## src/rtl/enc_sample_wr.sv

```systemverilog
// enc_sample_wr: quadrature encoder capture stage that fills the sample SRAM.
// Each encoder edge produces one {dir, err, period} record, written to sequential
// addresses with a three-cycle SRAM write (SETUP, PULSE, HOLD). After DEPTH records
// the block parks in DONE and raises sample_end so the MCU readback stage can take over.
// Build option GLITCH_FILTER_EN: adds a 3-sample stability filter on each encoder channel.
module enc_sample_wr #(
    parameter logic [19:0]      DEPTH   = 20'h80000,
    parameter int               PER_W   = 14,
    parameter logic [PER_W-1:0] PER_MAX = {PER_W{1'b1}}
) (
    input  logic             sample_clk,
    input  logic             rst_n,
    input  logic             sample_start,
    input  logic             enc_a,
    input  logic             enc_b,
    output logic [19:0]      mem_addr,
    output logic [PER_W+1:0] mem_data,
    output logic             mem_ce_n,
    output logic             mem_we_n,
    output logic             busy,
    output logic             sample_end,
    output logic             overrun
);

    typedef enum logic [2:0] {
        ST_IDLE, ST_ARM, ST_WAIT, ST_SETUP, ST_PULSE, ST_HOLD, ST_DONE
    } state_t;

    localparam logic [19:0] LAST_ADDR = DEPTH - 20'd1;

    state_t             state;
    state_t             state_nx;
    logic [1:0]         start_sync;
    logic               start_d;
    logic [1:0]         a_sync;
    logic [1:0]         b_sync;
    logic               start_rise;
    logic [1:0]         cur_ab;
    logic [1:0]         prev_ab;
    logic [1:0]         ab_change;
    logic               edge_window;
    logic               enc_edge;
    logic               edge_err;
    logic               edge_dir;
    logic [PER_W+1:0]   edge_rec;
    logic               last_dir;
    logic [PER_W-1:0]   timer;
    logic [19:0]        wr_addr;
    logic [PER_W+1:0]   rec_q;
    logic [PER_W+1:0]   pend_q;
    logic               pend_v;
    logic               arm_req;
    logic               count_window;
    logic               last_slot;

    // Two-flop synchronisers for the asynchronous inputs plus start edge history
    always_ff @(posedge sample_clk or negedge rst_n) begin
        if (!rst_n) begin
            start_sync <= 2'b00;
            start_d    <= 1'b0;
            a_sync     <= 2'b00;
            b_sync     <= 2'b00;
        end else begin
            start_sync <= {start_sync[0], sample_start};
            start_d    <= start_sync[1];
            a_sync     <= {a_sync[0], enc_a};
            b_sync     <= {b_sync[0], enc_b};
        end
    end

    assign start_rise = start_sync[1] & ~start_d;

`ifdef GLITCH_FILTER_EN
    logic [1:0] a_hist;
    logic [1:0] b_hist;
    logic       a_hold;
    logic       b_hold;
    logic       a_use;
    logic       b_use;

    // A channel only moves once the synced sample agrees with the previous two
    always_comb begin
        a_use = (a_hist == {2{a_sync[1]}}) ? a_sync[1] : a_hold;
        b_use = (b_hist == {2{b_sync[1]}}) ? b_sync[1] : b_hold;
    end

    // Sample history and last accepted value for the stability filter
    always_ff @(posedge sample_clk or negedge rst_n) begin
        if (!rst_n) begin
            a_hist <= 2'b00;
            b_hist <= 2'b00;
            a_hold <= 1'b0;
            b_hold <= 1'b0;
        end else begin
            a_hist <= {a_hist[0], a_sync[1]};
            b_hist <= {b_hist[0], b_sync[1]};
            a_hold <= a_use;
            b_hold <= b_use;
        end
    end

    assign cur_ab = {a_use, b_use};
`else
    assign cur_ab = {a_sync[1], b_sync[1]};
`endif

    assign edge_window  = (state == ST_WAIT) || (state == ST_SETUP) ||
                          (state == ST_PULSE) || (state == ST_HOLD);
    assign count_window = edge_window || (state == ST_ARM);
    assign ab_change    = cur_ab ^ prev_ab;
    assign enc_edge     = edge_window && (ab_change != 2'b00);
    assign edge_err     = (ab_change == 2'b11);
    assign edge_dir     = edge_err ? last_dir : (prev_ab[1] ^ cur_ab[0]);
    assign edge_rec     = {edge_dir, edge_err, timer};
    assign last_slot    = (wr_addr == LAST_ADDR);
    assign arm_req      = start_rise &&
                          ((state == ST_IDLE) || (state == ST_DONE) || (state == ST_WAIT));

    // State register
    always_ff @(posedge sample_clk or negedge rst_n) begin
        if (!rst_n) begin
            state <= ST_IDLE;
        end else begin
            state <= state_nx;
        end
    end

    // Next-state decode: start re-arms only from idle, done or waiting
    always_comb begin
        state_nx = state;
        case (state)
            ST_IDLE, ST_DONE: if (start_rise) state_nx = ST_ARM;
            ST_ARM:   state_nx = ST_WAIT;
            ST_WAIT: begin
                if (start_rise) begin
                    state_nx = ST_ARM;
                end else if (enc_edge || pend_v) begin
                    state_nx = ST_SETUP;
                end
            end
            ST_SETUP: state_nx = ST_PULSE;
            ST_PULSE: state_nx = ST_HOLD;
            ST_HOLD: begin
                if (last_slot) begin
                    state_nx = ST_DONE;
                end else if (pend_v || enc_edge) begin
                    state_nx = ST_SETUP;
                end else begin
                    state_nx = ST_WAIT;
                end
            end
            default:  state_nx = ST_IDLE;
        endcase
    end

    // Strobes and status decoded purely from state so reset releases them at once
    always_comb begin
        mem_ce_n   = 1'b1;
        mem_we_n   = 1'b1;
        busy       = 1'b0;
        sample_end = 1'b0;
        case (state)
            ST_ARM, ST_WAIT:   busy = 1'b1;
            ST_SETUP, ST_HOLD: begin
                busy     = 1'b1;
                mem_ce_n = 1'b0;
            end
            ST_PULSE: begin
                busy     = 1'b1;
                mem_ce_n = 1'b0;
                mem_we_n = 1'b0;
            end
            ST_DONE:           sample_end = 1'b1;
            default: ;
        endcase
    end

    // Interval timer, edge tracking, record staging, pending slot and write address
    always_ff @(posedge sample_clk or negedge rst_n) begin
        if (!rst_n) begin
            wr_addr  <= 20'd0;
            rec_q    <= '0;
            pend_q   <= '0;
            pend_v   <= 1'b0;
            timer    <= '0;
            prev_ab  <= 2'b00;
            last_dir <= 1'b0;
            overrun  <= 1'b0;
        end else if (arm_req) begin
            wr_addr <= 20'd0;
            overrun <= 1'b0;
            timer   <= '0;
            pend_v  <= 1'b0;
        end else begin
            if (enc_edge) begin
                timer <= {{(PER_W-1){1'b0}}, 1'b1};
            end else if (count_window && (timer != PER_MAX)) begin
                timer <= timer + 1'b1;
            end

            if ((state == ST_ARM) || enc_edge) begin
                prev_ab <= cur_ab;
            end
            if (enc_edge) begin
                last_dir <= edge_dir;
            end

            case (state)
                ST_WAIT: begin
                    if (enc_edge) begin
                        rec_q <= edge_rec;
                    end
                end
                ST_SETUP, ST_PULSE: begin
                    if (enc_edge) begin
                        if (!pend_v) begin
                            pend_q <= edge_rec;
                            pend_v <= 1'b1;
                        end else begin
                            overrun <= 1'b1;
                        end
                    end
                end
                ST_HOLD: begin
                    wr_addr <= wr_addr + 20'd1;
                    if (last_slot) begin
                        pend_v <= 1'b0;
                    end else if (pend_v) begin
                        rec_q  <= pend_q;
                        pend_v <= 1'b0;
                        if (enc_edge) begin
                            overrun <= 1'b1;
                        end
                    end else if (enc_edge) begin
                        rec_q <= edge_rec;
                    end
                end
                default: ;
            endcase
        end
    end

    assign mem_addr = wr_addr;
    assign mem_data = rec_q;

endmodule

```

## config.mk

```make
export PLATFORM = ihp-sg13g2
export DESIGN_NAME = enc_sample_wr
export DESIGN_NICKNAME = d
export VERILOG_FILES = /design/src/rtl/enc_sample_wr.sv
export SDC_FILE = /design/constraint.sdc
export NUM_CORES = 1
export LEC_CHECK = 0
export CORE_UTILIZATION = 53
export DETAILED_ROUTE_END_ITERATION = 7
export DONT_BUFFER_PORTS = 1
export GPL_ROUTABILITY_DRIVEN = 0
export PLACE_DENSITY = 0.73
export SYNTH_ARGS = -nofsm -noshare
export SYNTH_HDL_FRONTEND = slang
export SYNTH_SLANG_ARGS = --single-unit
```

## constraint.sdc

```tcl
create_clock -name sample_clk -period 1.6 [get_ports sample_clk]
set_input_delay 0.08 -clock sample_clk [delete_from_list [all_inputs] [get_ports sample_clk]]
set_output_delay 0.08 -clock sample_clk [all_outputs]
set_load 0.02 [all_outputs]
```

==> flow_summary.json, run 1 <==
{
  "clk_transition_reported_paths_ps": 30,
  "finClkSkew_ps": 4.19,
  "start_util_pct": 54.4,
  "detail_route.vias_per_cell": 6.27,
  "cts_buffers": 17,
  "finalCriticalPeriod_ps": 1450,
  "rsz0062_at_grt": "no",
  "post-place-ws_ps": 150,
  "wire_per_inst_um": 24.3,
  "path_max_fanout": 8,
  "nets": 446,
  "clkPwrFrac_pct": 20.6,
  "setup_viol": 0,
  "grt_pass1_wl_mm": 18.1,
  "start_kind": "flip-flop",
  "ios": 46,
  "combPwrFrac_pct": 22.9,
  "cpPeakStageDelay_ps": 240,
  "tightest_slew_ps": 328,
  "core_area_um2": 13100,
  "finish.instance_area_um2": 7810,
  "grt_usage_pct": 6.92,
  "worstPathArrival_ps": 1660,
  "vdd_drop_max_uv": 7140,
  "synth_cell_types": 31,
  "max_freq_mhz": 689,
  "cp_cell_sequence": "xor2_1 -> or2_2 -> and2_1 -> buf_1 -> nand3_1 -> o21ai_1 -> a22oi_1",
  "outcome": "finished with violations",
  "ys_warn_count": 1,
  "die_area_um2": 22800,
  "period_share_pct": 90.8,
  "path_delay_family": "simple AND/OR/NAND/NOR gates",
  "violations": "fanout limit",
  "final_core_util_pct": 59.5,
  "p_per_area_nw_per_um2": 822,
  "vias": 2846,
  "drive_gt1_share_pct": 6.17,
  "hpwl_mm": 8.05,
  "cp-end-kind": "flip-flop",
  "ant_nets": 0,
  "syn_inst": 388,
  "maxSlewViolCount": 0,
  "drt_drc_violations_left": 0,
  "final_common_cell": "dfrbpq_1",
  "rows": 30,
  "maxSlewHeadroom_pct": 86.9,
  "die_w_um": 151,
  "crit_buf_inv": 1,
  "total_power_mw": 6.42,
  "required_ps": 1810,
  "placed_area_um2": 7200,
  "drt_iter0_drc": 196,
  "hold_class": "in2reg",
  "p_sw_mw": 1.71,
  "crit_path_top_delay_cell": "dfrbpq_1",
  "synth_area_per_cell_um2": 18.4,
  "layout_setup_ws_ps": 148,
  "yosys_register_bits": 81,
  "die-height_um": 151,
  "syn_to_final_growth_pct": 9.49,
  "clk_latency_ps": 330,
  "cts-root-buf": "buf_4",
  "total_leakage_power_nw": 379,
  "synth_flop_cell": "dfrbpq_1",
  "clockBufferDepth": 2,
  "grt_start_max_net_pins": 82,
  "drtPass1Iterations": 6,
  "p_int_mw": 4.72,
  "nWellTaps": 0,
  "grt_pass1_vias": 2888,
  "crit_type": "reg2reg",
  "syn-cell-area_um2": 7130,
  "max_cap_violations": 0,
  "tns_ps": 0,
  "final_cell_mix": "dfrbpq_1 (81), buf_1 (48), inv_1 (37)",
  "cts_tree": "done",
  "antenna_cells": 0,
  "drv_fanout": 2,
  "hold_viol_final": 0,
  "htreeDepth": 4,
  "syn-num-nets": 393,
  "wirelength_mm": 11.1,
  "antenna_found_initial": 0,
  "yosysSeqAreaShare_pct": 55.6,
  "gr-total-overflow": 0,
  "seq_power_share_pct": 56.5,
  "numPortBuffers": 0,
  "cts_sinks": 81,
  "switching_share_pct": 26.5
}
==> final cells by class <==
class | instances | area, µm²
clock inverters | 15 | 81.6
fillers | 672 | 5310
inverters | 22 | 120
clock buffers | 17 | 392
repair buffers | 55 | 477
flip-flops and latches | 81 | 3970
multi-input cells | 264 | 2770
==> synth_stat cells (2+ instances only) <==
cell	number	share of area [%]
nor2b_1	8	1.0
mux2_1	18	4.6
dfrbpq_1	81	56
nand3b_1	16	2.8
nand4_1	5	0.76
nand2b_1	3	0.38
nand2_1	31	3.2
buf_4	7	1.4
and2_1	10	1.3
nand3_1	24	3.1
nor4_2	2	0.61
o21ai_1	36	4.6
xnor2_1	7	1.4
nor2_1	32	3.3
buf_2	4	0.51
inv_1	22	1.7
a21oi_1	9	1.1
xor2_1	20	4.1
nor3_2	2	0.46
or2_1	3	0.38
buf_8	4	1.3
a21o_1	3	0.53
and3_1	2	0.36
a22oi_1	20	3.0
buf_1	6	0.61
nor3_1	8	1.0
==> routing by layer <==
metal,vias to the layer above,track usage (%),wire length (µm),part of all wire [%]
Metal1,1510,-,-,-
Metal2,1277,17.6,5890,53
Metal3,52,10.7,4960,45
Metal4,7,0.162,187,1.7
Metal5,-,0,12,0.11
==> state kept, by name (all words and copies together) (netlist names), 3 cells and up <==
register  cells
mem_addr     20
mem_data     16
pend_q       16
timer        14
state         3
==> logic make-up after synthesis <==
| family | after synthesis | share of synthesized area, % |
|---|---|---|
| flip-flops | 81 | 55.6 |
| XOR/XNOR | 27 | 5.49 |
| multiplexers | 18 | 4.58 |
| AO/OA/AOI/OAI | 69 | 9.50 |
| AND/OR/NAND/NOR | 150 | 19.3 |
| buffers and inverters | 43 | 5.54 |
==> path summary, 6_finish.rpt <==
check,startpoint,end,slack (ps),depth (start not counted)
max,a_sync[1],mem_data[13],150,7
min,sample_start,start_sync[0],140,1
max reg2reg,a_sync[1],mem_data[13],150,7
min reg2reg,a_sync[0],a_sync[1],190,0
max in group asynchronous,rst_n,mem_data[15],1080,2
min in group asynchronous,rst_n,mem_addr[9],460,2
==> power by group through the flow <==
stage / combinational, mW / sequential [mW] / clock (mW)
after floorplan: 1.27 / 3.60 / 0
after detailed placement: 1.41 / 3.67 / 0
after global routing: 1.65 / 3.68 / 1.42
final: 1.47 / 3.63 / 1.32
after CTS: 1.42 / 3.64 / 1.35
after global placement: 1.38 / 3.66 / 0
==> per-stage QoR <==
step | hold slack [ps] | cells
global placement | 112 | 413
global route | 120 | 454
finish | 140 | 454
CTS | -121 | 448
floorplan | 112 | 388
detailed placement | 112 | 413
==> what timing repair did <==
action	in CTS	in global routing
setup endpoints to repair	0	8
resized for setup	0	1
hold endpoints to repair	84	81
setup buffers	0	4
hold buffers	3	2
(Power assumes the default switching activity.)
==> inputs of run 2 (changes only) <==
CAP_MARGIN = 30   (was default)
MAX_ROUTING_LAYER = Metal4   (was default)
==> run 2 against run 1 <==
Sequential share of layout area stayed put; non-clock buffer count did not move; highest routed layer is now Metal4; the run still ends with fanout limit unresolved; sequential cell count did not move.
==> flow_summary.json, run 2 (same netlist as run 1, synthesis figures left out) <==
{
  "outcome": "finished with violations",
  "violations": "fanout limit",
  "nets": 446,
  "cts_tree": "done",
  "drt_drc_violations_left": 0,
  "fillers": 672,
  "reg2reg_to": "mem_data[13]",
  "r2r_start": "a_sync[1]",
  "drtPass1Iterations": 4,
  "maxSlewViolCount": 0,
  "period_share_pct": 90.2,
  "tns_ps": 0,
  "detail_route.vias_per_cell": 6.24,
  "post-place-ws_ps": 150,
  "switching_share_pct": 26.4,
  "maxSlewHeadroom_pct": 87.1,
  "htreeDepth": 4,
  "rows": 30,
  "rsz0062_at_grt": "no",
  "p_int_mw": 4.72,
  "grt_pass1_vias": 2903,
  "die_area_um2": 22800,
  "vias": 2835,
  "worstPathArrival_ps": 1650,
  "drv_fanout": 2,
  "hold_viol_final": 0,
  "clkPwrFrac_pct": 20.5,
  "wirelength_mm": 11.0,
  "hold_class": "in2reg",
  "multiInputGateArea_um2": 2770,
  "final_core_util_pct": 59.5,
  "clk_transition_reported_paths_ps": 30,
  "cts_buffers": 17,
  "cp-end-kind": "flip-flop",
  "wl_metal2_mm": 5.88,
  "seq_power_share_pct": 56.6,
  "core_area_um2": 13100,
  "gr-total-overflow": 0,
  "die_w_um": 151,
  "reg2reg_depth": 7,
  "clockBufferDepth": 2,
  "placed_cells": 413,
  "cts-root-buf": "buf_4",
  "nWellTaps": 0,
  "drive_gt1_share_pct": 6.17,
  "cts_sinks": 81,
  "max_cap_violations": 0,
  "grt_start_max_net_pins": 82,
  "syn_to_final_growth_pct": 9.49,
  "grt_pass1_wl_mm": 18.1,
  "min_to": "start_sync[0]",
  "crit_type": "reg2reg",
  "vdd_drop_max_uv": 7130,
  "path_max_fanout": 8,
  "min_path_cells": 1,
  "antenna_found_initial": 0,
  "stdcell_count": 454,
  "clk_latency_ps": 330,
  "final_cell_mix": "dfrbpq_1 (81), buf_1 (48), inv_1 (37)",
  "layout_setup_ws_ps": 156,
  "total_power_mw": 6.41,
  "finClkSkew_ps": 3.91,
  "regArea_um2": 3970,
  "drt_iter0_drc": 193,
  "antenna_cells": 0,
  "required_ps": 1800,
  "total_leakage_power_nw": 379,
  "final_common_cell": "dfrbpq_1",
  "metal4WireLength_um": 169,
  "r2r_slack_ps": 160,
  "tightest_slew_ps": 324,
  "wire_per_inst_um": 24.2,
  "hp-start": "sample_start",
  "max_freq_mhz": 693,
  "ios": 46,
  "die-height_um": 151,
  "setup_viol": 0,
  "ant_nets": 0,
  "grt_usage_pct": 9.55,
  "finalCriticalPeriod_ps": 1440,
  "start_util_pct": 54.4,
  "numPortBuffers": 0,
  "start_kind": "flip-flop",
  "combPwrFrac_pct": 22.9,
  "largest_reg_flops": 20,
  "wl_metal3_mm": 4.96,
  "p_sw_mw": 1.70,
  "p_per_area_nw_per_um2": 821,
  "hpwl_mm": 8.05
}
-- run 2: per-stage QoR --
| step | hold slack, ps | instance area, µm² |
|---|---|---|
| floorplan | 112 | 7130 |
| global placement | 112 | 7200 |
| detailed placement | 112 | 7200 |
| global route | 122 | 7810 |
| finish | 142 | 7810 |
| CTS | -121 | 7720 |
-- run 2: power by group through the flow --
stage / Combinational, mW / Sequential [mW] / Clock, mW
floorplan: 1.27 / 3.60 / 0
global placement: 1.38 / 3.66 / 0
detailed placement: 1.41 / 3.67 / 0
CTS: 1.42 / 3.64 / 1.35
global route: 1.65 / 3.68 / 1.42
finish: 1.47 / 3.63 / 1.32
-- run 2: final cells by class --
type	instances	share of cell area [%]
clock buffer	17	5.02
multi-input combinational	264	35.5
timing repair buffer	55	6.11
sequential	81	50.8
inverter	22	1.53
clock inverter	15	1.05
-- run 2: worst max-delay path, cell delays in order, from the launching register on --
cell,delay (ps)
dfrbpq_1,240
xor2_1,220
or2_2,190
and2_1,210
buf_1,200
nand3_1,120
o21ai_1,60
a22oi_1,70
-- run 2: repair_timing --
action,CTS,global route
resized for setup,0,1
hold buffers,3,2
endpoints found under the setup margin,0,7
setup buffers,0,4
endpoints found under the hold margin,84,81
-- run 2: per-layer routing --
metal	global-route usage (%)	vias to the layer above	share of wire, %
Metal2	17.5	1278	53
Metal4	0.162	0	1.5
Metal5	-	-	0
Metal1	-	1510	-
Metal3	10.7	47	45
-- run 2: worst max-delay path by stage --
stage                 start           end  slack, ps  depth (start not counted)
2_1_floorplan  mem_addr[12]  mem_data[10]        410                          7
3_3_place_gp      a_sync[1]   mem_data[8]        170                          7
3_5_place_dp      a_sync[1]  mem_data[13]        150                          7
4_1_cts           a_sync[1]  mem_data[13]        130                          7
5_1_grt            state[0]   mem_addr[7]         30                          6
6_report          a_sync[1]  mem_data[13]        160                          7
==> inputs of run 3 (changes only) <==
==> constraint.sdc (replaced) <==
create_clock -name sample_clk -period 1.6 [get_ports sample_clk]
set_input_delay 0.24 -clock sample_clk [delete_from_list [all_inputs] [get_ports sample_clk]]
set_output_delay 0.24 -clock sample_clk [all_outputs]
set_load 0.02 [all_outputs]
==> run 3 against run 2 <==
The run still ends with fanout limit unresolved; cell count is 1.5% lower; first-iteration DRC count is 17% lower; combinational power is 4% lower; sequential cell count stayed put.
==> flow_summary.json, run 3 (same netlist as run 1, synthesis figures left out) <==
{
  "cp-startpoint": "b_sync[1]",
  "nWellTaps": 0,
  "cpPeakStageDelay_ps": 240,
  "wire_per_inst_um": 24.2,
  "total_leakage_power_nw": 379,
  "r2r_slack_ps": 160,
  "crit_buf_inv": 1,
  "crit_type": "reg2reg",
  "maxSlewViolCount": 0,
  "cts-root-buf": "buf_4",
  "r2r_start": "b_sync[1]",
  "maxSlewHeadroom_pct": 85.3,
  "wirelength_mm": 10.8,
  "core_area_um2": 13100,
  "grt_start_max_net_pins": 82,
  "cp_cell_sequence": "xor2_1 -> or2_2 -> and2_1 -> buf_1 -> nand3b_1 -> o21ai_1 -> a22oi_1",
  "period_share_pct": 90.1,
  "drt_iter0_drc": 160,
  "tns_ps": 0,
  "detail_route.vias_per_cell": 6.30,
  "numPortBuffers": 0,
  "die-height_um": 151,
  "clk_transition_reported_paths_ps": 30,
  "crit_cells": 7,
  "clockBufferDepth": 2,
  "tightest_slew_ps": 369,
  "nets": 439,
  "start_util_pct": 54.4,
  "hold_viol_final": 0,
  "final_common_cell": "dfrbpq_1",
  "post-place-ws_ps": 132,
  "grt_pass1_wl_mm": 17.7,
  "hpwl_mm": 7.86,
  "start_kind": "flip-flop",
  "worstPathArrival_ps": 1650,
  "finClkSkew_ps": 3.53,
  "htreeDepth": 4,
  "final_core_util_pct": 58.8,
  "max_freq_mhz": 694,
  "cts_buffers": 17,
  "violations": "fanout limit",
  "cts_sinks": 81,
  "max_cap_violations": 0,
  "rsz0062_at_grt": "no",
  "layout_setup_ws_ps": 159,
  "cp-endpoint": "mem_data[8]",
  "clk_latency_ps": 330,
  "rows": 30,
  "ios": 46,
  "antenna_cells": 0,
  "cp-end-kind": "flip-flop",
  "reg2reg_to": "mem_data[8]",
  "setup_viol": 0,
  "required_ps": 1810,
  "largest_reg_flops": 20,
  "grt_usage_pct": 9.51,
  "finalCriticalPeriod_ps": 1440,
  "grt_pass1_vias": 2887,
  "total_power_mw": 6.36,
  "path_delay_family": "simple AND/OR/NAND/NOR gates",
  "syn_to_final_growth_pct": 8.14,
  "hold_class": "in2async",
  "antenna_found_initial": 0,
  "die_w_um": 151,
  "p_per_area_nw_per_um2": 824,
  "vdd_drop_max_uv": 7960,
  "gr-total-overflow": 0,
  "finish.instance_area_um2": 7710,
  "final_cell_mix": "dfrbpq_1 (81), buf_1 (42), inv_1 (37)",
  "drive_gt1_share_pct": 6.26,
  "path_max_fanout": 8,
  "crit_path_top_delay_cell": "dfrbpq_1",
  "drv_fanout": 1,
  "wl_metal3_mm": 4.94,
  "placed_area_um2": 7190,
  "die_area_um2": 22800,
  "vias": 2815,
  "cts_tree": "done",
  "drt_drc_violations_left": 0,
  "outcome": "finished with violations",
  "metal4WireLength_um": 128,
  "wl_metal2_mm": 5.74,
  "reg2reg_depth": 7,
  "ant_nets": 0,
  "drtPass1Iterations": 4
}
[run 3: changes by cell type in the layout (fill, tap and decap cells not counted), sizes merged]
cell,before,now
buf,68,62
dlygate4sd3,4,3
[run 3: worst reg2reg max path: cells and delay by family (launching register included)]
kind,cells,stage delay (ps)
compound gates,2,140
xor+xnor,1,210
buf+inv,1,210
flops,1,240
simple gates,3,510
[run 3: report_power, final]
group          internal [mW]  switching [mW]
Clock                  0.782           0.541
Sequential              3.31           0.317
Combinational          0.600           0.805
Total                   4.70            1.66
[run 3: cell type report]
class                           instances  area (µm²)
Clock inverter                         15        81.6
Inverter                               22         120
Timing Repair Buffer                   48         381
Clock buffer                           17         392
Multi-Input combinational cell        264        2770
Fill cell                             672        5400
Sequential cell                        81        3970
[run 3: per-stage QoR]
step	hold WS [ps]	std cells
after floorplan	184	388
after global placement	184	412
after detailed placement	186	412
after CTS	35.4	447
after global routing	10.8	447
final	11.7	447
[run 3: repair_timing]
item	CTS	global route
setup buffers	0	0
resized for setup	0	1
hold buffers	3	0
setup endpoints to repair	0	5
endpoints found under the hold margin	3	0
[run 3: per-layer routing]
layer	GRT usage (%)	part of all wire (%)	vias to the layer above
Metal2	17.3	53	1289
Metal1	-	-	1499
Metal5	-	0	-
Metal3	10.9	46	27
Metal4	0	1.2	0
[run 3: worst min path at each step]
| stage | endpoint | cells past startpoint |
|---|---|---|
| floorplan | a_sync[1] | 0 |
| global placement | b_sync[1] | 0 |
| detailed placement | b_sync[1] | 0 |
| CTS | mem_addr[9] | 0 |
| global route | mem_addr[8] | 0 |
| finish | mem_addr[9] | 0 |
